The PDK used here is ASAP7 with modified .lib files: the timing, capacitance and power values were changed, while the .lef, .gds and wire RC files are unchanged. All results below are for the modified .lib, and differ from what the original PDK gives.

`src/rtl/associative_buffer_pkg.sv`:
```
// Shared encodings for the associative buffer: command codes and the operating mode.
package associative_buffer_pkg;

    localparam logic [1:0] CTRL_NONE = 2'd0;
    localparam logic [1:0] CTRL_LOAD = 2'd1;
    localparam logic [1:0] CTRL_INCR = 2'd2;
    localparam logic [1:0] CTRL_CLR  = 2'd3;

    typedef enum logic {
        LOOKUP = 1'b0,
        DUMP   = 1'b1
    } mode_t;

endpackage

```
`src/rtl/associative_buffer_match_unit.sv`:
```
// Combinational key compare for the associative buffer: hit vector, lowest hit index
// and lowest free slot index.
module assoc_match_unit #(
    parameter int KEY_WIDTH   = 4,
    parameter int BUFFER_SIZE = 4
) (
    input  logic [BUFFER_SIZE-1:0]                i_valid,
    input  logic [BUFFER_SIZE-1:0][KEY_WIDTH-1:0] i_keys,
    input  logic [KEY_WIDTH-1:0]                  i_key,
    output logic [BUFFER_SIZE-1:0]                o_hitVec,
    output logic [$clog2(BUFFER_SIZE)-1:0]        o_hitIdx,
    output logic                                  o_free,
    output logic [$clog2(BUFFER_SIZE)-1:0]        o_freeIdx
);

    localparam int IW = $clog2(BUFFER_SIZE);

    // Scanning from the top down lets the lowest matching/free index win.
    always_comb begin
        logic w_match;
        o_hitVec  = '0;
        o_hitIdx  = '0;
        o_free    = 1'b0;
        o_freeIdx = '0;
        w_match   = 1'b0;
        for (int i = BUFFER_SIZE - 1; i >= 0; i--) begin
            w_match     = i_valid[i] && (i_keys[i] == i_key);
            o_hitVec[i] = w_match;
            if (w_match) begin
                o_hitIdx = IW'(i);
            end
            if (!i_valid[i]) begin
                o_free    = 1'b1;
                o_freeIdx = IW'(i);
            end
        end
    end

endmodule

```
`src/rtl/associative_buffer.sv`:
```
// Fully-associative key/data store with registered lookup and a timed slot dump.
// Optional macro ASSOCIATIVE_BUFFER_INCR_SAT_EN makes INCR saturate instead of wrap.
module associative_buffer
    import associative_buffer_pkg::*;
#(
    parameter int DATA_WIDTH     = 8,
    parameter int KEY_WIDTH      = 4,
    parameter int BUFFER_SIZE    = 4,
    parameter int TIMER_INTERVAL = 4
) (
    input  logic                  clk,
    input  logic                  async_reset,
    input  logic                  start_reading,
    input  logic [1:0]            ctrl,
    input  logic [KEY_WIDTH-1:0]  key,
    input  logic [DATA_WIDTH-1:0] data_in,
    output logic [DATA_WIDTH-1:0] data_out,
    output logic                  valid
);

    localparam int IW = $clog2(BUFFER_SIZE);
    localparam int TW = (TIMER_INTERVAL > 1) ? $clog2(TIMER_INTERVAL) : 1;
    localparam logic [IW-1:0] LAST_IDX  = IW'(BUFFER_SIZE - 1);
    localparam logic [TW-1:0] LAST_TICK = TW'(TIMER_INTERVAL - 1);

    typedef struct packed {
        logic                  valid;
        logic [KEY_WIDTH-1:0]  key;
        logic [DATA_WIDTH-1:0] data;
    } entry_t;

    entry_t                               r_entries [BUFFER_SIZE];
    logic [IW-1:0]                        r_ptr;
    logic [IW-1:0]                        r_slotIdx;
    logic [TW-1:0]                        r_timer;
    mode_t                                r_mode;
    mode_t                                w_nextMode;
    logic [DATA_WIDTH-1:0]                r_dataOut;
    logic                                 r_valid;
    logic [DATA_WIDTH-1:0]                w_nextDataOut;
    logic                                 w_nextValid;
    logic [BUFFER_SIZE-1:0]               w_validVec;
    logic [BUFFER_SIZE-1:0][KEY_WIDTH-1:0] w_keys;
    logic [BUFFER_SIZE-1:0]               w_hitVec;
    logic [IW-1:0]                        w_hitIdx;
    logic [IW-1:0]                        w_freeIdx;
    logic                                 w_free;
    logic                                 w_hit;
    logic                                 w_lastTick;
    logic [DATA_WIDTH-1:0]                w_hitData;
    logic [DATA_WIDTH-1:0]                w_incrData;

    always_comb begin
        w_validVec = '0;
        w_keys     = '0;
        for (int i = 0; i < BUFFER_SIZE; i++) begin
            w_validVec[i] = r_entries[i].valid;
            w_keys[i]     = r_entries[i].key;
        end
    end

    assoc_match_unit #(
        .KEY_WIDTH   (KEY_WIDTH),
        .BUFFER_SIZE (BUFFER_SIZE)
    ) u_match (
        .i_valid   (w_validVec),
        .i_keys    (w_keys),
        .i_key     (key),
        .o_hitVec  (w_hitVec),
        .o_hitIdx  (w_hitIdx),
        .o_free    (w_free),
        .o_freeIdx (w_freeIdx)
    );

    assign w_hit      = |w_hitVec;
    assign w_hitData  = r_entries[w_hitIdx].data;
    assign w_lastTick = (r_timer == LAST_TICK);

`ifdef ASSOCIATIVE_BUFFER_INCR_SAT_EN
    assign w_incrData = (&w_hitData) ? w_hitData : w_hitData + DATA_WIDTH'(1);
`else
    assign w_incrData = w_hitData + DATA_WIDTH'(1);
`endif

    always_ff @(posedge clk or posedge async_reset) begin
        if (async_reset) begin
            r_mode <= LOOKUP;
        end else begin
            r_mode <= w_nextMode;
        end
    end

    always_comb begin
        w_nextMode = r_mode;
        case (r_mode)
            LOOKUP:  if (start_reading) w_nextMode = DUMP;
            DUMP:    if (w_lastTick && (r_slotIdx == LAST_IDX)) w_nextMode = LOOKUP;
            default: w_nextMode = LOOKUP;
        endcase
    end

    // Dumped slots are read from pre-edge contents, same as a lookup.
    always_comb begin
        w_nextDataOut = '0;
        w_nextValid   = 1'b0;
        case (r_mode)
            LOOKUP: begin
                if (w_hit) begin
                    w_nextDataOut = w_hitData;
                    w_nextValid   = 1'b1;
                end
            end
            DUMP: begin
                w_nextDataOut = r_entries[r_slotIdx].data;
                w_nextValid   = r_entries[r_slotIdx].valid;
            end
            default: ;
        endcase
    end

    always_ff @(posedge clk or posedge async_reset) begin
        if (async_reset) begin
            r_dataOut <= '0;
            r_valid   <= 1'b0;
        end else begin
            r_dataOut <= w_nextDataOut;
            r_valid   <= w_nextValid;
        end
    end

    always_ff @(posedge clk or posedge async_reset) begin
        if (async_reset) begin
            r_slotIdx <= '0;
            r_timer   <= '0;
        end else if (r_mode != DUMP) begin
            r_slotIdx <= '0;
            r_timer   <= '0;
        end else if (w_lastTick) begin
            r_timer   <= '0;
            r_slotIdx <= (r_slotIdx == LAST_IDX) ? '0 : r_slotIdx + IW'(1);
        end else begin
            r_timer   <= r_timer + TW'(1);
        end
    end

    // The replacement pointer only advances when a LOAD evicts an entry.
    always_ff @(posedge clk or posedge async_reset) begin
        if (async_reset) begin
            for (int i = 0; i < BUFFER_SIZE; i++) begin
                r_entries[i] <= '0;
            end
            r_ptr <= '0;
        end else begin
            case (ctrl)
                CTRL_LOAD: begin
                    if (w_hit) begin
                        r_entries[w_hitIdx].data <= data_in;
                    end else if (w_free) begin
                        r_entries[w_freeIdx] <= '{valid: 1'b1, key: key, data: data_in};
                    end else begin
                        r_entries[r_ptr] <= '{valid: 1'b1, key: key, data: data_in};
                        r_ptr <= (r_ptr == LAST_IDX) ? '0 : r_ptr + IW'(1);
                    end
                end
                CTRL_INCR: begin
                    if (w_hit) begin
                        r_entries[w_hitIdx].data <= w_incrData;
                    end
                end
                CTRL_CLR: begin
                    if (w_hit) begin
                        r_entries[w_hitIdx].valid <= 1'b0;
                        r_entries[w_hitIdx].data  <= '0;
                    end
                end
                default: ;
            endcase
        end
    end

    assign data_out = r_dataOut;
    assign valid    = r_valid;

endmodule

```
`config.mk`:
```
export PLATFORM = asap7
export DESIGN_NAME = associative_buffer
export DESIGN_NICKNAME = d
export VERILOG_FILES = /design/src/rtl/associative_buffer_pkg.sv /design/src/rtl/associative_buffer_match_unit.sv /design/src/rtl/associative_buffer.sv
export SDC_FILE = /design/constraint.sdc
export NUM_CORES = 1
export LEC_CHECK = 0
export ABC_AREA = 1
export BUFFER_PORTS_ARGS = -buffer_cell BUFx4_ASAP7_75t_R
export CAP_MARGIN = 20
export CORE_MARGIN = 1
export CORE_UTILIZATION = 63
export CORNER = WC
export DETAILED_ROUTE_END_ITERATION = 12
export GPL_ROUTABILITY_DRIVEN = 0
export PLACE_DENSITY_LB_ADDON = 0.05
export SLEW_MARGIN = 20
export SYNTH_ARGS = -nofsm -noshare
export SYNTH_HDL_FRONTEND = slang
export SYNTH_SLANG_ARGS = --single-unit
export WC_NLDM_LIB_FILES = /design/modified/asap7sc7p5t_AO_RVT_SS_nldm_211120.lib /design/modified/asap7sc7p5t_INVBUF_RVT_SS_nldm_220122.lib /design/modified/asap7sc7p5t_OA_RVT_SS_nldm_211120.lib /design/modified/asap7sc7p5t_SIMPLE_RVT_SS_nldm_211120.lib /design/modified/asap7sc7p5t_SEQ_RVT_SS_nldm_220123.lib
```
`constraint.sdc`:
```
# times in ps, capacitances in fF
create_clock -name clk -period 1100 [get_ports clk]
set_input_delay 165 -clock clk [delete_from_list [all_inputs] [get_ports clk]]
set_output_delay 165 -clock clk [all_outputs]
set_load 1 [all_outputs]
```
`asap7_excerpts/config.mk`:
```
# Some lines of asap7/config.mk
# The design's config.mk overrides what is set with ?=.
export DONT_USE_CELLS          = *x1p*_ASAP7* *xp*_ASAP7*
export DONT_USE_CELLS          += SDF* ICG*
export IO_PLACER_H             ?= M4
export IO_PLACER_V             ?= M5
export MIN_ROUTING_LAYER       ?= M2
export MIN_CLK_ROUTING_LAYER   ?= M4
export MAX_ROUTING_LAYER       ?= M7
```
`asap7_excerpts/tech.lef`:
```
# Some lines of asap7/lef/asap7_tech_1x_201209.lef
LAYER M2
  TYPE ROUTING ;
  DIRECTION HORIZONTAL ;
  WIDTH 0.018 ;
  PITCH 0.045 0.036 ;
END M2
LAYER M3
  TYPE ROUTING ;
  DIRECTION VERTICAL ;
  PITCH 0.036 ;
  WIDTH 0.018 ;
END M3
LAYER M4
  TYPE ROUTING ;
  DIRECTION HORIZONTAL ;
  PITCH 0.048 ;
  WIDTH 0.024 ;
END M4
LAYER M5
  TYPE ROUTING ;
  DIRECTION VERTICAL ;
  PITCH 0.048 ;
  WIDTH 0.024 ;
END M5
LAYER M6
  TYPE ROUTING ;
  DIRECTION HORIZONTAL ;
  PITCH 0.064 ;
  WIDTH 0.032 ;
END M6
LAYER M7
  TYPE ROUTING ;
  DIRECTION VERTICAL ;
  PITCH 0.064 ;
  WIDTH 0.032 ;
  TYPE ROUTING ;
  DIRECTION VERTICAL ;
END M7
# Some lines of asap7/lef/asap7sc7p5t_28_R_1x_220121a.lef
SITE asap7sc7p5t
  CLASS CORE ;
  SIZE 0.054 BY 0.270 ;
END asap7sc7p5t
```
`asap7_excerpts/setRC.tcl`:
```
# Some lines of asap7/setRC.tcl
# kohm/um and fF/um, for estimates until the routed wires are extracted.
set_layer_rc -layer M2 -resistance 4.62311E-02 -capacitance 1.84542E-01
set_layer_rc -layer M3 -resistance 3.63251E-02 -capacitance 1.53955E-01
set_layer_rc -layer M4 -resistance 2.03083E-02 -capacitance 1.89434E-01
set_layer_rc -layer M5 -resistance 1.93005E-02 -capacitance 1.71593E-01
set_layer_rc -layer M6 -resistance 1.18619E-02 -capacitance 1.76146E-01
set_layer_rc -layer M7 -resistance 1.25311E-02 -capacitance 1.47030E-01
set_wire_rc -signal -resistance 3.23151E-02 -capacitance 1.73323E-01
set_wire_rc -clock -resistance 5.13971E-02 -capacitance 1.44549E-01
```
`asap7_excerpts/modified/cells.lib`:
```
/* Modified .lib (not the original ASAP7 values) */
/* Excerpt of the modified library that the flow read. Cells: for some kinds of gate, the type with
   the most instances after synthesis (run 1). It also covers part of the worst setup path after
   layout (run 1). Delay tables are given for some arcs of that path, cut to the rows and columns
   near its slews and loads. Of an arc's conditions, only those that set its delay on the path are
   kept. The other tables are samples, cut to their first index points. Units and nominal
   conditions, the same in each file, are given once. Everything else is left out. */
/* /design/modified/asap7sc7p5t_AO_RVT_SS_nldm_211120.lib (modified) */
library (asap7sc7p5t_AO_RVT_SS_nldm_211120) {
  delay_model : table_lookup;
  capacitive_load_unit (1,ff);
  leakage_power_unit : "1pW";
  time_unit : "1ps";
  voltage_unit : "1V";
  nom_voltage : 0.63;
  lu_table_template (delay_template_7x7_x1) {
    variable_1 : input_net_transition;
    variable_2 : total_output_net_capacitance;
  }
  cell (AOI21x1_ASAP7_75t_R) {
    area : 0.11664;
    leakage_power () {
      value : 1863.03;
    }
    pin (Y) {
      direction : output;
      function : "(!A1 * !B) + (!A2 * !B)";
    }
    pin (A1) {
      direction : input;
      capacitance : 1.05004;
    }
    pin (A2) {
      direction : input;
      capacitance : 0.903059;
    }
    pin (B) {
      direction : input;
      capacitance : 1.08768;
    }
  }
  cell (AOI22x1_ASAP7_75t_R) {
    area : 0.1458;
    pin (Y) {
      direction : output;
      function : "(!A1 * !B1) + (!A1 * !B2) + (!A2 * !B1) + (!A2 * !B2)";
      timing () {
        related_pin : "B1";
        timing_sense : negative_unate;
        timing_type : combinational;
        when : "(!A1 * A2 * B2)";
        cell_rise (delay_template_7x7_x1) {
          index_1 ("10, 20, 40, 80");
          index_2 ("0.72, 1.44, 2.88");
          values ( \
            "23.4348, 28.9813, 39.9794", \
            "26.5692, 32.1475, 43.148", \
            "32.2055, 38.2394, 49.3031", \
            "39.8359, 47.1599, 60.415" \
          );
        }
      }
    }
    pin (A1) {
      direction : input;
      capacitance : 1.00741;
    }
    pin (A2) {
      direction : input;
      capacitance : 1.14453;
    }
    pin (B1) {
      direction : input;
      capacitance : 0.919151;
    }
    pin (B2) {
      direction : input;
      capacitance : 1.05912;
    }
  }
}
/* /design/modified/asap7sc7p5t_INVBUF_RVT_SS_nldm_220122.lib (modified) */
library (asap7sc7p5t_INVBUF_RVT_SS_nldm_211120) {
  lu_table_template (delay_template_7x7_x1) {
    variable_1 : input_net_transition;
    variable_2 : total_output_net_capacitance;
  }
  power_lut_template (power_template_7x7_x1) {
    variable_1 : input_transition_time;
    variable_2 : total_output_net_capacitance;
  }
  cell (BUFx2_ASAP7_75t_R) {
    area : 0.0729;
    leakage_power () {
      value : 1093.82;
    }
    pin (Y) {
      direction : output;
      function : "A";
      timing () {
        related_pin : "A";
        timing_sense : positive_unate;
        timing_type : combinational;
        cell_rise (delay_template_7x7_x1) {
          index_1 ("80, 160, 320");
          index_2 ("5.76, 11.52, 23.04, 46.08");
          values ( \
            "85.1343, 110.805, 161.342, 262.469", \
            "104.924, 130.749, 181.276, 282.212", \
            "132.672, 158.156, 208.726, 310.156" \
          );
        }
      }
    }
    pin (A) {
      direction : input;
      capacitance : 0.57741;
    }
  }
  cell (INVx1_ASAP7_75t_R) {
    area : 0.04374;
    leakage_power () {
      value : 643.514;
    }
    pin (Y) {
      direction : output;
      function : "!A";
      timing () {
        related_pin : "A";
        timing_sense : negative_unate;
        timing_type : combinational;
        cell_fall (delay_template_7x7_x1) {
          index_1 ("20, 40, 80");
          index_2 ("0.72, 1.44");
          values ( \
            "16.9181, 21.9243", \
            "22.8129, 29.8875", \
            "30.7652, 40.9637" \
          );
        }
      }
      internal_power () {
        related_pin : "A";
        rise_power (power_template_7x7_x1) {
          index_1 ("5, 10, 20");
          index_2 ("0.72, 1.44, 2.88");
          values ( \
            "0.0728676, 0.0739925, 0.0747921", \
            "0.0707846, 0.0723879, 0.0733306", \
            "0.0683978, 0.0695063, 0.0706876" \
          );
        }
      }
    }
    pin (A) {
      direction : input;
      capacitance : 0.61928;
    }
  }
}
/* /design/modified/asap7sc7p5t_OA_RVT_SS_nldm_211120.lib (modified) */
library (asap7sc7p5t_OA_RVT_SS_nldm_211120) {
  lu_table_template (delay_template_7x7_x1) {
    variable_1 : input_net_transition;
    variable_2 : total_output_net_capacitance;
  }
  cell (OA21x2_ASAP7_75t_R) {
    area : 0.10206;
    leakage_power () {
      value : 2969.86;
    }
    pin (Y) {
      direction : output;
      function : "(A1 * B) + (A2 * B)";
      timing () {
        related_pin : "A1";
        timing_sense : positive_unate;
        timing_type : combinational;
        cell_rise (delay_template_7x7_x1) {
          index_1 ("5, 10, 20");
          index_2 ("1.44, 2.88");
          values ( \
            "51.3354, 61.1991", \
            "53.9383, 63.8156", \
            "59.8072, 69.6374" \
          );
        }
      }
    }
    pin (A1) {
      direction : input;
      capacitance : 0.666907;
    }
    pin (A2) {
      direction : input;
      capacitance : 0.705801;
    }
    pin (B) {
      direction : input;
      capacitance : 0.69109;
    }
  }
}
/* /design/modified/asap7sc7p5t_SIMPLE_RVT_SS_nldm_211120.lib (modified) */
library (asap7sc7p5t_SIMPLE_RVT_SS_nldm_211120) {
  lu_table_template (delay_template_7x7_x1) {
    variable_1 : input_net_transition;
    variable_2 : total_output_net_capacitance;
  }
  power_lut_template (power_template_7x7_x1) {
    variable_1 : input_transition_time;
    variable_2 : total_output_net_capacitance;
  }
  cell (AND2x2_ASAP7_75t_R) {
    area : 0.08748;
    leakage_power () {
      value : 2642.4;
    }
    pin (Y) {
      direction : output;
      function : "(A * B)";
      timing () {
        related_pin : "B";
        timing_sense : positive_unate;
        timing_type : combinational;
        cell_rise (delay_template_7x7_x1) {
          index_1 ("40, 80");
          index_2 ("1.44, 2.88");
          values ( \
            "70.0866, 80.1882", \
            "86.5798, 96.9797" \
          );
        }
      }
    }
    pin (A) {
      direction : input;
      capacitance : 0.438546;
    }
    pin (B) {
      direction : input;
      capacitance : 0.48058;
    }
  }
  cell (NAND2x1_ASAP7_75t_R) {
    area : 0.08748;
    leakage_power () {
      value : 1244.28;
    }
    pin (Y) {
      direction : output;
      function : "(!A) + (!B)";
      timing () {
        related_pin : "A";
        timing_sense : negative_unate;
        timing_type : combinational;
        cell_rise (delay_template_7x7_x1) {
          index_1 ("5, 10");
          index_2 ("0.72, 1.44, 2.88");
          values ( \
            "24.7578, 32.6081, 47.978", \
            "27.4772, 35.395, 50.8287" \
          );
        }
      }
    }
    pin (A) {
      direction : input;
      capacitance : 1.03589;
    }
    pin (B) {
      direction : input;
      capacitance : 1.03538;
    }
  }
  cell (NOR2x1_ASAP7_75t_R) {
    area : 0.08748;
    leakage_power () {
      value : 1257.85;
    }
    pin (Y) {
      direction : output;
      function : "(!A * !B)";
      internal_power () {
        related_pin : "B";
        rise_power (power_template_7x7_x1) {
          index_1 ("5, 10");
          index_2 ("0.72, 1.44, 2.88");
          values ( \
            "0.109228, 0.110818, 0.111691", \
            "0.1063, 0.108207, 0.109802" \
          );
        }
      }
    }
    pin (A) {
      direction : input;
      capacitance : 1.16585;
    }
    pin (B) {
      direction : input;
      capacitance : 1.18501;
    }
  }
  cell (NOR3x1_ASAP7_75t_R) {
    area : 0.16038;
    pin (Y) {
      direction : output;
      function : "(!A * !B * !C)";
      timing () {
        related_pin : "A";
        timing_sense : negative_unate;
        timing_type : combinational;
        cell_fall (delay_template_7x7_x1) {
          index_1 ("80, 160, 320");
          index_2 ("1.44, 2.88, 5.76");
          values ( \
            "37.3812, 48.1353, 64.631", \
            "51.4827, 66.463, 88.7458", \
            "72.854, 93.096, 123.955" \
          );
        }
      }
    }
    pin (A) {
      direction : input;
      capacitance : 1.53345;
    }
    pin (B) {
      direction : input;
      capacitance : 1.48645;
    }
    pin (C) {
      direction : input;
      capacitance : 1.4305;
    }
  }
  cell (TIEHIx1_ASAP7_75t_R) {
    area : 0.04374;
    leakage_power () {
      value : 0.993098;
    }
    pin (H) {
      direction : output;
      function : "1";
    }
  }
  cell (XNOR2x2_ASAP7_75t_R) {
    area : 0.16038;
    leakage_power () {
      value : 2689.57;
    }
    pin (Y) {
      direction : output;
      function : "(A * B) + (!A * !B)";
      timing () {
        related_pin : "B";
        timing_sense : positive_unate;
        timing_type : combinational;
        when : "A";
        cell_rise (delay_template_7x7_x1) {
          index_1 ("40, 80, 160");
          index_2 ("1.44, 2.88, 5.76");
          values ( \
            "50.445, 57.2285, 69.045", \
            "63.1118, 70.0497, 81.963", \
            "80.5131, 87.7901, 99.9015" \
          );
        }
      }
    }
    pin (A) {
      direction : input;
      capacitance : 0.911213;
    }
    pin (B) {
      direction : input;
      capacitance : 0.867379;
    }
  }
}
/* /design/modified/asap7sc7p5t_SEQ_RVT_SS_nldm_220123.lib (modified) */
library (asap7sc7p5t_SEQ_RVT_SS_nldm_220123) {
  lu_table_template (delay_template_7x7) {
    variable_1 : input_net_transition;
    variable_2 : total_output_net_capacitance;
  }
  power_lut_template (passive_power_template_7x1) {
    variable_1 : input_transition_time;
  }
  cell (DFFASRHQNx1_ASAP7_75t_R) {
    area : 0.37908;
    leakage_power () {
      value : 2642.9;
    }
    pin (QN) {
      direction : output;
      function : "IQN";
      timing () {
        related_pin : "CLK";
        timing_sense : non_unate;
        timing_type : rising_edge;
        cell_fall (delay_template_7x7) {
          index_1 ("40, 80");
          index_2 ("1.44, 2.88");
          values ( \
            "144.009, 164.049", \
            "159.592, 179.634" \
          );
        }
      }
    }
    pin (CLK) {
      direction : input;
      capacitance : 0.451341;
      internal_power () {
        when : "(!D * !RESETN * !SETN * !QN)";
        rise_power (passive_power_template_7x1) {
          index_1 ("5, 10");
          values ( \
            "0.161324, 0.160129" \
          );
        }
      }
    }
    pin (D) {
      direction : input;
      capacitance : 0.548923;
    }
    pin (RESETN) {
      direction : input;
      capacitance : 0.732186;
    }
    pin (SETN) {
      direction : input;
      capacitance : 1.06747;
    }
    ff (IQN,IQNN) {
      clear : "!SETN";
      clocked_on : "CLK";
      next_state : "!D";
      preset : "!RESETN";
    }
  }
}
```
# results with the modified .lib
---- After elaboration in Yosys (flattened, before gate mapping) ----
Cells that the tools add are included.
storage, ports and cells
  logic and storage cells ................. 111
  bits in registers ....................... 68
  output and inout port bits .............. 9
  input port bits ......................... 17
cells by class
  bitwise gates (word level) .............. 7
  muxes and demuxes ....................... 50
  add/sub/neg operators ................... 4
  reduce and logical (&&, ||, !) cells .... 12
  eq/ne operators ......................... 13
  $lt $le $gt $ge ......................... 7
operators by type and width
  kind                                                 number
  bitwise mux 52 bit                                   6
  two-way mux 52 bit                                   4
  case mux 52 bit (3 select lines)                     1
  demux 13 bit (select 2 bit)                          4
  two-way mux 13 bit                                   5
  binary-select mux 13 bit (select 2 bit)              2
  two-way mux 8 bit                                    4
  two-way mux 2 bit                                    14
  equality test 4 bit                                  4
  case mux 8 bit (2 select lines)                      1
  >= comparator 3 bit (second input constant)          4
  NOT 2 -> 3 bit                                       4
  equality test 2 bit (second input constant)          5
  < comparator 3 x 1 -> 1 bit (second input constant)  3
  adder 8 x 1 -> 8 bit (second input constant)         1
  logical AND 1 bit                                    8
  two-way mux 1 bit                                    7
  adder 2 x 1 -> 2 bit (second input constant)         3
  AND reduction 3 bit                                  2
  inequality test 2 bit (second input constant)        2
  case mux 1 bit (2 select lines)                      2
  OR reduction 4 bit                                   1
  NOT 1 bit                                            3
  nonzero test 3 bit                                   1
  other kinds (2)                                      2

---- Longest topological paths before layout ----
Gate-level depths: netlist (run 1).
  word-level depth ........................ 15
  depth in mapped cells ................... 19
  gate-level depth less buffers ........... 17

---- By module ----
From an unflattened synthesis (run 1), not the netlist that was laid out.
unflattened totals
  cells, all modules ...................... 687
  area, all modules ....................... 82.567 um^2
by module, submodules not included
  module              seq. area each (um^2)  area an instance (um^2)  instances  cells each
  associative_buffer  25.777                 76.560                   1          638
  assoc_match_unit    0.000                  6.007                    1          49

---- Least setup slack after synthesis (run 1) ----
No wires, ideal clock.
  path kind ............................... in2reg
  start point ............................. input port key[1]
  end point ............................... register r_entries[29] in the netlist's numbering
  path slack .............................. 180.0 ps
  stages .................................. 16
  buffers on the path ..................... 1
  data required time ...................... 1049.6 ps
  setup time .............................. 50.4 ps
  data arrival time ....................... 869.7 ps
  cell sequence ........................... BUFx6f XNOR2x1 NOR3x1 INVx2 NOR2x2 NOR2x2 INVx4 NOR2x2 INVx8 NOR3x2 NOR2x2 NOR3x2 XOR2x2 AND2x2 NOR2x1 NOR2x1
between the ends
  word-level cells in the longest chain between the ends .. 14
  elaborated cells on any way between the ends .. 35
  classes of those cells .................. add/sub (1); order compare (2); eq/ne (6); mux (18); bitwise (1); reduce/logical (7)
RTL lines
  what                                                                          RTL line                                                                         source
  from (decl)                                                                   associative_buffer.sv:15                                                         input logic [KEY_WIDTH-1:0] key,
  equality test 4 bit                                                           associative_buffer_match_unit.sv:27                                              w_match = i_valid[i] && (i_keys[i] == i_key);
  logical AND 1 bit                                                             associative_buffer_match_unit.sv:27
  two-way mux 2 bit (4 in a row)                                                associative_buffer_match_unit.sv:29                                              if (w_match) begin
  NOT 2 -> 3 bit (implied by the code)                                          n/a
  binary-select mux 13 bit (select 2 bit), or another cell as far along         associative_buffer.sv:76                                                         assign w_hitData = r_entries[w_hitIdx].data;
  two-way mux 8 bit (implied by the code) or logical AND 1 bit (tied branches)  n/a
  two-way mux 8 bit, on equally long branches                                   n/a
  adder 8 x 1 -> 8 bit or demux 13 bit (select 2 bit) (tied branches)           n/a
  bitwise mux 52 bit, on equally long branches                                  associative_buffer.sv:167, associative_buffer.sv:157, associative_buffer.sv:173
  two-way mux 52 bit, on equally long branches                                  associative_buffer.sv:166, associative_buffer.sv:156, associative_buffer.sv:171
  case mux 52 bit (3 select lines)                                              associative_buffer.sv:154                                                        case (ctrl)
  to (signal, indexed assignment)                                               associative_buffer.sv:159                                                        r_entries[w_freeIdx] <= '{valid: 1'b1, key: key, data: data_in};
  to (signal, indexed assignment)                                               associative_buffer.sv:161                                                        r_entries[r_ptr] <= '{valid: 1'b1, key: key, data: data_in};
  to (decl)                                                                     associative_buffer.sv:32                                                         entry_t r_entries [BUFFER_SIZE];
Several ways; a longest one is shown, not always the timed one. The select of a mux whose other input is x is not followed.
A chain may end at the register's enable or synchronous reset.

---- Worst setup path after layout (run 1) ----
  start point ............................. register r_entries[35] in the netlist's numbering
  end point ............................... register r_entries[15] in the netlist's numbering
between the ends
  word-level cells in the longest chain between the ends .. 12
  elaborated cells on any way between the ends .. 27
  classes of those cells .................. add/sub (1); order compare (2); eq/ne (3); mux (16); bitwise (1); reduce/logical (4)
RTL lines
  what                                                                          RTL line
  equality test 4 bit (*)                                                       associative_buffer_match_unit.sv:27
  logical AND 1 bit (*)                                                         associative_buffer_match_unit.sv:27
  two-way mux 2 bit (2 in a row)                                                associative_buffer_match_unit.sv:29
  NOT 2 -> 3 bit (implied by the code)                                          n/a
  binary-select mux 13 bit (select 2 bit), or another cell as far along         associative_buffer.sv:76
  two-way mux 8 bit (implied by the code) or logical AND 1 bit (tied branches)  n/a
  two-way mux 8 bit, on equally long branches                                   n/a
  adder 8 x 1 -> 8 bit or demux 13 bit (select 2 bit) (tied branches)           n/a
  bitwise mux 52 bit, on equally long branches                                  associative_buffer.sv:167, associative_buffer.sv:157, associative_buffer.sv:173
  two-way mux 52 bit, on equally long branches                                  associative_buffer.sv:166, associative_buffer.sv:156, associative_buffer.sv:171
  case mux 52 bit (3 select lines)                                              associative_buffer.sv:154
Every way passes the cells marked *; elsewhere a longest branch is shown, timed or not. The select of a mux whose other input is x is not followed.

---- Use of the excerpt's cells after synthesis (run 1) ----
cells by type
  cell                           number  area of all instances (um^2)
  INVx1                          120     5.249
  NOR2x1                         110     9.623
  DFFASRHQNx1                    68      25.777
  AOI21x1                        44      5.132
  OA21x2                         37      3.776
  NOR3x1                         33      5.293
  AOI22x1                        23      3.353
  AND2x2                         20      1.750
  NAND2x1                        19      1.662
  XNOR2x2                        13      2.085
  BUFx2                          13      0.948
  TIEHIx1                        1       0.044
  types not in the excerpt (22)  120     14.653
  total                          621     79.344

---- Worst setup path after layout (run 1), arc by arc ----
Extracted parasitics: loads include the wires, and delays are computed at the effective capacitance, not at the whole load.
start of the path
  path kind ............................... reg2reg
  launch clock arrival .................... 133.8 ps
arcs
  cell         timing arc  transitions  wire delay to the input (ps)  input transition (ps)  output load (fF)  arc delay (ps)  arrival at the output (ps)
  DFFASRHQNx1  CLK->QN     rise->fall   0.0                           43.5                   2.33              157.6           291.5
  XNOR2x2      A->Y        fall->rise   0.2                           77.6                   1.54              67.2            358.8
  NOR3x1       C->Y        rise->fall   0.1                           24.8                   0.73              22.7            381.7
  INVx1        A->Y        fall->rise   0.1                           39.5                   1.22              31.2            413.0
  NOR2x1       B->Y        rise->fall   0.0                           36.1                   4.25              38.6            451.6
  AOI21x1      B->Y        fall->rise   0.4                           52.5                   7.02              84.1            536.1
  BUFx2        A->Y        rise->rise   0.7                           138.5                  19.44             158.2           695.0
  NOR3x1       A->Y        rise->fall   2.4                           208.3                  1.63              60.0            757.4
  NOR3x1       C->Y        fall->rise   0.1                           66.1                   2.58              41.6            799.1
  NOR2x2       B->Y        rise->fall   0.3                           64.3                   12.12             56.9            856.3
  NOR2x2       B->Y        fall->rise   2.8                           75.8                   3.14              34.3            893.3
  XNOR2x2      B->Y        rise->rise   0.2                           44.8                   4.07              63.4            956.9
  AND2x2       B->Y        rise->rise   0.7                           45.0                   0.69              66.9            1024.4
  INVx1        A->Y        rise->fall   0.0                           30.0                   1.17              23.6            1048.1
  AOI22x1      B1->Y       fall->rise   0.1                           24.6                   0.69              27.6            1075.8
end of the path
  data arrival time ....................... 1075.8 ps
  data required time ...................... 1188.3 ps
  path slack .............................. 112.5 ps

# results with the modified .lib
==> results of run 1 <==
## Yosys cell counts, types with 9 or more instances
master	count	area (µm²)
OA22x2	10	1.458
AO21x1	36	3.149
NOR2x2	9	1.312
AND2x2	20	1.750
OA21x2	37	3.776
BUFx2	13	0.9477
INVx1	120	5.249
NOR3x1	33	5.293
NOR2x1	110	9.623
DFFASRHQNx1	68	25.78
AOI22x1	23	3.353
AOI21x1	44	5.132
XNOR2x2	13	2.085
NAND2x1	19	1.662
## cell families after synthesis
group                  Yosys count  synth area share
AO/OA/AOI/OAI                  170            0.2512
buffers and inverters          156            0.1088
flip-flops                      68            0.3249
XOR/XNOR                        23           0.04723
AND/OR/NAND/NOR                203            0.2674
other                            1         0.0005513
## layer usage
metal,global-route usage,wire length (µm),up-vias
M1,-,-,2088
M2,0.2943,630,3022
M3,0.2012,697,365
M4,0.01763,162,26
M5,0.02905,30,4
M6,0,0,0
M7,0,0,-
## worst max-delay path: stages (launching register included)
cell and delay, ps:
DFFASRHQNx1 158, XNOR2x2 67, NOR3x1 23, INVx1 31, NOR2x1 39, AOI21x1 84, BUFx2 158, NOR3x1 60
NOR3x1 42, NOR2x2 57, NOR2x2 34, XNOR2x2 63, AND2x2 67, INVx1 24, AOI22x1 28
## through the flow
stage	power (µW)	setup WS [ps]	area (µm²)	utilization
3_5_place_dp	417.6	34.40	85.80	0.6934
3_3_place_gp	412.8	48.46	85.32	0.6895
5_1_grt	477.7	75.13	87.66	0.7084
6_report	457.3	112.5	87.66	0.7084
4_1_cts	456.5	115.3	87.66	0.7084
2_1_floorplan	382.5	180.0	82.27	-
## final cells by class
cell class / instances / area (µm²)
Clock buffer: 14 / 1.852
Fill cell: 677 / 36.09
Inverter: 129 / 6.007
Multi-Input combinational cell: 396 / 44.89
Sequential cell: 68 / 25.78
Tap cell: 82 / 2.391
Tie cell: 68 / 2.974
Timing Repair Buffer: 41 / 3.762
## final timing paths
kind	start	to	slack, ps	cells after the start
setup / recovery	r_entries[35]	r_entries[15]	112	14
hold / removal	start_reading	r_mode	73	3
setup reg to reg	r_entries[35]	r_entries[15]	112	14
hold reg to reg	r_entries[4]	r_entries[4]	118	1
max in group asynchronous	async_reset	r_entries[42]	762	3
min in group asynchronous	async_reset	r_entries[50]	81	2
## where the power goes
part | switching (µW) | leakage [µW] | internal [µW]
Sequential | 23.2 | 0.107 | 74.8
Combinational | 210 | 0.598 | 110
Clock | 20.2 | 0.0193 | 18.4
## flip-flops by register name, summed over array words and instances, names as in the netlist
signal and cells:
r_slotIdx 2, data_out 8, r_timer 2, valid 1
r_entries 52, r_mode 1, r_ptr 2
==> out/results.tsv, run 1 <==
metric	value	unit
Hold WS	73.48	ps
TritonCTS clock tree	done	
Mapped Cells	621	
postcts setup bufs	0	
Buffers on Ports	25	
synth warn	1	
most common cell after layout, fill and taps aside	INVx1	
crit path launch type	register	
estimated wirelength of the detail-placed design	1.213	mm
via count of the first global-routing pass	4817	
number of buffers created by CTS	9	
non-filler instance count after layout	798	
num rows	41	
die area	174.8	µm²
Fin. Hold Viols	0	
critical path endpoint category	register	
I/O pin cnt	26	
H-Tree Depth	3	
outcome	completed	
Worst Path Arrival	1076	ps
1st-pass router iterations	4	
share of cells above drive strength 1	0.2318	
Final Critical Period	987.5	ps
Layout Nets	730	
Antenna Cells	0	
setup TNS	0	ps
Routed WL	1.520	mm
Post-Place Cells	784	
Least-Margin Pin Slew	247.7	ps
critical path peak fanout	12	
cell area power density	5217	mW/mm²
Syn Area/Cell	0.1278	µm²
Starting Density	0.6412	
Die W	13.22	µm
static leakage	0.7251	µW
clk buf depth	2	
vias per inst	6.898	
pin count of the biggest net entering global routing	47	
RSZ-0062 raised after global routing	no	
Worst-Skew Late Latency	135	ps
Seq/Total Area, Yosys	0.3249	
FFs w/ async S/R, synth	1.000	
FMAX	1013	MHz
worst vdd rail ir drop	3.037	mV
Layout Skew	8.850	ps
Avg WL per Cell	1.905	µm
Setup CP Type	register to register	
Hold Path Class	input port to register	
mapped cell area	79.34	µm²
most frequent cells in the layout	INVx1, NOR2x1, DFFASRHQNx1, TIEHIx1, AOI21x1	
Max Cap Viol	0	
clk sinks	68	
normalized max-slew margin	0.2259	
hold_buf cts	0	
Core Area	123.7	µm²
final setup vio count	0	
CP required	1188	ps
post-route ant nets	0	
Synth Register Bits	68	
final period utilization	0.8978	
chip height	13.22	µm
GRT Total Usage	0.1096	
GRT overflow	0	
Worst-path clk slew	44	ps
top_reg_cell synth	DFFASRHQNx1	
global-route wire length before repair	2.455	mm
fin. max-slew vios	0	
Synth cell types	34	
DRC Markers	0	
post-cts sizing count	0	
CTS root buffer	BUFx4	
Area Growth Syn to Fin	10.47	%
Initial DRC Count	86	
routed vias	5505	
Power figures use the tool's default switching activity.
==> inputs of run 2 (changes only) <==
--- a/config.mk
+++ b/config.mk
@@ -14,6 +14,7 @@
 export DETAILED_ROUTE_END_ITERATION = 12
 export GPL_ROUTABILITY_DRIVEN = 0
 export PLACE_DENSITY_LB_ADDON = 0.05
+export REMOVE_ABC_BUFFERS = 1
 export SLEW_MARGIN = 20
 export SYNTH_ARGS = -nofsm -noshare
 export SYNTH_HDL_FRONTEND = slang
==> constraint.sdc (replaced) <==
# times in ps, capacitances in fF
create_clock -name clk -period 1040 [get_ports clk]
set_input_delay 156 -clock clk [delete_from_list [all_inputs] [get_ports clk]]
set_output_delay 156 -clock clk [all_outputs]
set_load 1 [all_outputs]
# results with the modified .lib
==> out/results.tsv, run 2 (synthesis results as in run 1) <==
metric	value	unit	change
outcome	completed		unchanged
Reg-to-Reg End	r_entries[42]		was r_entries[15]
Initial DRC Count	103		was 86
M2 WL	622	µm	was 630 µm
Buffers on Ports	25		unchanged
number of buffers created by CTS	9		unchanged
Fin. Hold Viols	0		unchanged
Core Area	123.7	µm²	unchanged
Hold WS	64.90	ps	was 73.48 ps
worst vdd rail ir drop	3.609	mV	was 3.037 mV
Final Critical Period	940.6	ps	was 987.5 ps
static leakage	0.7234	µW	was 0.7251 µW
Antenna Cells	0		unchanged
share of cells above drive strength 1	0.2329		was 0.2318
Area Growth Syn to Fin	10.24	%	was 10.47%
critical path peak fanout	10		was 12
Layout Nets	731		was 730
Hold Path Class	input port to register		unchanged
R2R cell count	16		was 14
CP peak stage delay	168	ps	was 158 ps
Place WS	53.81	ps	was 34.40 ps
H-Tree Depth	3		unchanged
I/O pin cnt	26		unchanged
critical path's top delay family	simple AND/OR/NAND/NOR gates		unchanged
clk buf depth	2		unchanged
M4 WL	184	µm	was 162 µm
Starting Density	0.6412		unchanged
hold_buf cts	0		unchanged
Avg WL per Cell	1.962	µm	was 1.905 µm
Die W	13.22	µm	unchanged
vias per inst	6.907		was 6.898
GRT overflow	0		unchanged
Worst Path Arrival	1030	ps	was 1076 ps
most frequent cells in the layout	INVx1, NOR2x1, DFFASRHQNx1, TIEHIx1, AOI21x1		unchanged
Crit. Startpoint	r_entries[50]		was r_entries[35]
GRT Total Usage	0.1119		was 0.1096
Largest register FFs	52		unchanged
Setup CP Type	register to register		unchanged
FMAX	1063	MHz	was 1013 MHz
final core utilization	0.7068		was 0.7084
Routed WL	1.568	mm	was 1.520 mm
CP required	1129	ps	was 1188 ps
Slowest-stage cell, CP	DFFASRHQNx1		was BUFx2
1st-pass router iterations	4		unchanged
most common cell after layout, fill and taps aside	INVx1		unchanged
non-filler instance count after layout	799		was 798
Worst R2R Start	r_entries[50]		was r_entries[35]
clk sinks	68		unchanged
num rows	41		unchanged
Critical Path End	r_entries[42]		was r_entries[15]
Max Cap Viol	0		unchanged
pin count of the biggest net entering global routing	46		was 47
via count of the first global-routing pass	5027		was 4,817
crit path launch type	register		unchanged
CTS root buffer	BUFx4		unchanged
global-route wire length before repair	2.527	mm	was 2.455 mm
Max Used Layer	M5		
post-route ant nets	0		unchanged
RSZ-0062 raised after global routing	no		unchanged
estimated wirelength of the detail-placed design	1.249	mm	was 1.213 mm
Least-Margin Pin Slew	233.3	ps	was 247.7 ps
M3 wire len	731	µm	was 697 µm
final period utilization	0.9044		was 0.8978
flop-to-flop setup slack	99	ps	was 112 ps
cell area power density	5509	mW/mm²	was 5217 mW/mm²
fin. max-slew vios	0		unchanged
die area	174.8	µm²	unchanged
routed vias	5519		was 5,505
TritonCTS clock tree	done		unchanged
final setup vio count	0		unchanged
most used cell, CP	NOR2x2		was NOR3x1
postcts setup bufs	0		unchanged
Worst-path clk slew	45	ps	was 44 ps
normalized max-slew margin	0.2711		was 0.2259
final instance area	87.47	µm²	was 87.66 µm²
PnR worst setup slack	99.38	ps	was 112.5 ps
critical path depth	16		was 14
Post-Place Cells	779		was 784
Critical Path, Cell by Cell	XNOR2x1 > NOR2x1 > INVx1 > NOR2x2 > NOR2x2 > INVx4 > NOR2x2 > INVx8 > NOR3x2 > NOR2x2 > NOR3x2 > XOR2x2 > AOI21x1 > INVx1 > AOI21x1 > INVx1		was XNOR2x2 > NOR3x1 > INVx1 > NOR2x1 > AOI21x1 > BUFx2 > NOR3x1 > NOR3x1 > NOR2x2 > NOR2x2 > XNOR2x2 > AND2x2 > INVx1 > AOI22x1
Layout Skew	10.87	ps	was 8.850 ps
Placed Area	85.45	µm²	was 85.80 µm²
DRC Markers	0		unchanged
chip height	13.22	µm	unchanged
Worst-Skew Late Latency	135	ps	about the same
critical path endpoint category	register		unchanged
post-cts sizing count	0		unchanged
buffers plus inverters on the worst setup path	5		was 3
Top reg by flops	r_entries		unchanged
==> run 2: cell count changes in the layout (fill, tap and decap cells not counted) <==
cell / previous run / this run
BUFx5: 0 / 1
BUFx6f: 0 / 2
BUFx3: 3 / 4
BUFx2: 13 / 12
BUFx8: 3 / 1
BUFx10: 2 / 0
INVx3: 1 / 3
==> run 2: where the power goes <==
part	total, µW	switching (µW)	internal (µW)
Combinational	343	225	118
Sequential	105	25.6	79.2
Clock	33.5	21.0	12.5
Total	482	272	209
==> run 2: layout make-up <==
cell class | count | area [µm²]
clock buffer | 12 | 1.239
clock inverter | 2 | 0.1458
fill | 666 | 36.28
inverter | 129 | 6.007
multi-input combinational | 396 | 44.89
sequential | 68 | 25.78
tap | 82 | 2.391
tie | 68 | 2.974
timing repair buffer | 42 | 4.039
==> run 2: tightest hold or removal path, stage by stage <==
cell     delay [ps]
BUFx4            47
AOI21x1          21
INVx1            15
==> run 2: routing by layer <==
metal / vias to the layer above / track usage
M1: 2092 / -
M2: 3022 / 0.2926
M3: 378 / 0.2086
M4: 27 / 0.02554
M5: 0 / 0.02624
M6: 0 / 0
M7: - / 0
==> run 2: worst min-delay path by stage <==
stage | depth (start not counted) | endpoint | slack, ps | startpoint
floorplan | 1 | r_entries[14] | 115 | r_entries[14]
global placement | 1 | r_entries[14] | 118 | r_entries[14]
detailed placement | 1 | r_entries[13] | 119 | r_entries[13]
CTS | 3 | r_mode | 62 | start_reading
global route | 3 | r_mode | 58 | start_reading
finish | 3 | r_mode | 65 | start_reading
==> run 2: stage by stage <==
| stage | power [µW] | TNS, ps |
|---|---|---|
| floorplan | 395.5 | -1006 |
| detailed placement | 443.5 | 0 |
| global placement | 438.5 | 0 |
| finish | 481.8 | 0 |
| CTS | 477.7 | 0 |
| global route | 502.3 | 0 |
==> inputs of run 3 (changes only) <==
--- a/config.mk
+++ b/config.mk
@@ -13,7 +13,7 @@
 export CORNER = WC
 export DETAILED_ROUTE_END_ITERATION = 12
 export GPL_ROUTABILITY_DRIVEN = 0
-export PLACE_DENSITY_LB_ADDON = 0.05
+export PLACE_DENSITY = 0.79
 export REMOVE_ABC_BUFFERS = 1
 export SLEW_MARGIN = 20
 export SYNTH_ARGS = -nofsm -noshare
# results with the modified .lib
==> out/results.tsv, run 3 (synthesis results as in run 1) <==
metric	value	unit	change
postcts setup bufs	0		unchanged
Hold WS	63.51	ps	was 64.90 ps
Max Cap Viol	0		unchanged
routed vias	5595		was 5,519
clk sinks	68		unchanged
Reg area	25.78	µm²	unchanged
Antenna Cells	0		unchanged
Place WS	20.80	ps	was 53.81 ps
Starting Density	0.6412		unchanged
1st-pass router iterations	4		unchanged
PnR worst setup slack	79.57	ps	was 99.38 ps
post-route ant nets	0		unchanged
Routed WL	1.572	mm	was 1.568 mm
fin. max-slew vios	0		unchanged
final period utilization	0.9235		was 0.9044
H-Tree Depth	3		unchanged
critical path endpoint category	register		unchanged
static leakage	0.7280	µW	was 0.7234 µW
FMAX	1041	MHz	was 1063 MHz
estimated wirelength of the detail-placed design	1.227	mm	was 1.249 mm
Worst R2R Start	r_entries[35]		was r_entries[50]
DRC Markers	0		unchanged
Setup CP Type	register to register		unchanged
critical path peak fanout	10		unchanged
normalized max-slew margin	0.2415		was 0.2711
Die W	13.22	µm	unchanged
Buffers on Ports	25		unchanged
RSZ-0062 raised after global routing	no		unchanged
post-cts sizing count	0		unchanged
hold_buf cts	0		unchanged
Placed Area	85.76	µm²	was 85.45 µm²
GRT overflow	0		unchanged
Layout Nets	731		unchanged
Initial DRC Count	82		was 103
Least-Margin Pin Slew	242.7	ps	was 233.3 ps
final setup vio count	0		unchanged
Fin. Hold Viols	0		unchanged
share of cells above drive strength 1	0.2350		was 0.2329
clk buf depth	2		unchanged
Layout Skew	10.03	ps	was 10.87 ps
most frequent cells in the layout	INVx1, NOR2x1, DFFASRHQNx1, TIEHIx1, AOI21x1		unchanged
Largest register FFs	52		unchanged
TritonCTS clock tree	done		unchanged
CTS root buffer	BUFx4		unchanged
multi-input logic area	44.89	µm²	unchanged
Worst-path clk slew	49	ps	was 45 ps
Reg-to-Reg End	r_entries[7]		was r_entries[42]
chip height	13.22	µm	unchanged
worst vdd rail ir drop	3.179	mV	was 3.609 mV
outcome	completed		unchanged
number of buffers created by CTS	9		unchanged
cell area power density	5542	mW/mm²	was 5509 mW/mm²
crit path launch type	register		unchanged
vias per inst	6.985		was 6.907
pin count of the biggest net entering global routing	47		was 46
global-route wire length before repair	2.538	mm	was 2.527 mm
I/O pin cnt	26		unchanged
most common cell after layout, fill and taps aside	INVx1		unchanged
Hold Path Stages	3		unchanged
R2R cell count	16		unchanged
num rows	41		unchanged
Core Area	123.7	µm²	unchanged
Top reg by flops	r_entries		unchanged
Hold Path Class	input port to register		unchanged
Avg WL per Cell	1.963	µm	was 1.962 µm
final instance area	87.76	µm²	was 87.47 µm²
Final Critical Period	960.4	ps	was 940.6 ps
via count of the first global-routing pass	4972		was 5,027
fill cell count	639		was 666
Area Growth Syn to Fin	10.60	%	was 10.24%
Crit. Startpoint	r_entries[35]		was r_entries[50]
Critical Path End	r_entries[7]		was r_entries[42]
Worst Path Arrival	1057	ps	was 1030 ps
die area	174.8	µm²	unchanged
GRT Total Usage	0.1126		was 0.1119
CP required	1137	ps	was 1129 ps
flop-to-flop setup slack	80	ps	was 99 ps
Worst-Skew Late Latency	137	ps	was 135 ps
[run 3: cell types whose count changed in the layout (fill, tap and decap cells not counted), sizes merged]
cell,before,now
BUF,54,56
[run 3: per-stage QoR]
stage / std cells / total power (µW) / utilization / setup TNS [ps]
after floorplan: 661 / 395.5 / - / -1006
after global placement: 779 / 436.7 / 0.6902 / 0
after detailed placement: 783 / 443.3 / 0.6931 / 0
after CTS: 799 / 484.4 / 0.7079 / 0
after global routing: 801 / 506.7 / 0.7092 / 0
final: 801 / 486.3 / 0.7092 / 0
[run 3: worst min path at each step]
stage	from	to	slack [ps]
finish	start_reading	r_mode	64
floorplan	r_entries[14]	r_entries[14]	115
global placement	r_entries[13]	r_entries[13]	118
CTS	start_reading	r_mode	59
global route	start_reading	r_mode	53
detailed placement	r_entries[14]	r_entries[14]	119
[run 3: routing by layer]
layer,up-vias,track usage,wire (µm),part of all wire
M3,425,0.2118,740,0.47
M6,0,0,0,0
M5,0,0.02788,30,0.019
M7,-,0,0,0
M2,3043,0.2937,615,0.39
M4,36,0.02260,185,0.12
M1,2091,-,-,-
[run 3: worst max-delay path: stages (launching register included)]
cell and delay, ps:
DFFASRHQNx1 158, XNOR2x2 67, NOR3x1 23, INVx1 32, NOR2x1 40, AOI21x1 89
NOR2x2 87, BUFx2 97, NOR2x1 32, NOR3x1 27, NOR2x1 34, NOR2x1 31
NAND2x1 55, NOR3x1 34, NOR2x1 48, AOI21x1 34, NOR2x1 24
[run 3: area by class of cell]
cell class                 instances  share of cell area
clock buffer                      14             0.01911
timing repair buffer              42             0.04419
clock inverter                     2            0.001828
tap                               82             0.02725
inverter                         129             0.06845
multi-input combinational        396              0.5115
tie                               68             0.03389
sequential                        68              0.2937
[run 3: where the power goes]
| group | internal, µW | switching, µW |
|---|---|---|
| combinational | 117 | 223 |
| clock | 17.8 | 22.9 |
| sequential | 79.2 | 25.5 |
| total | 214 | 272 |
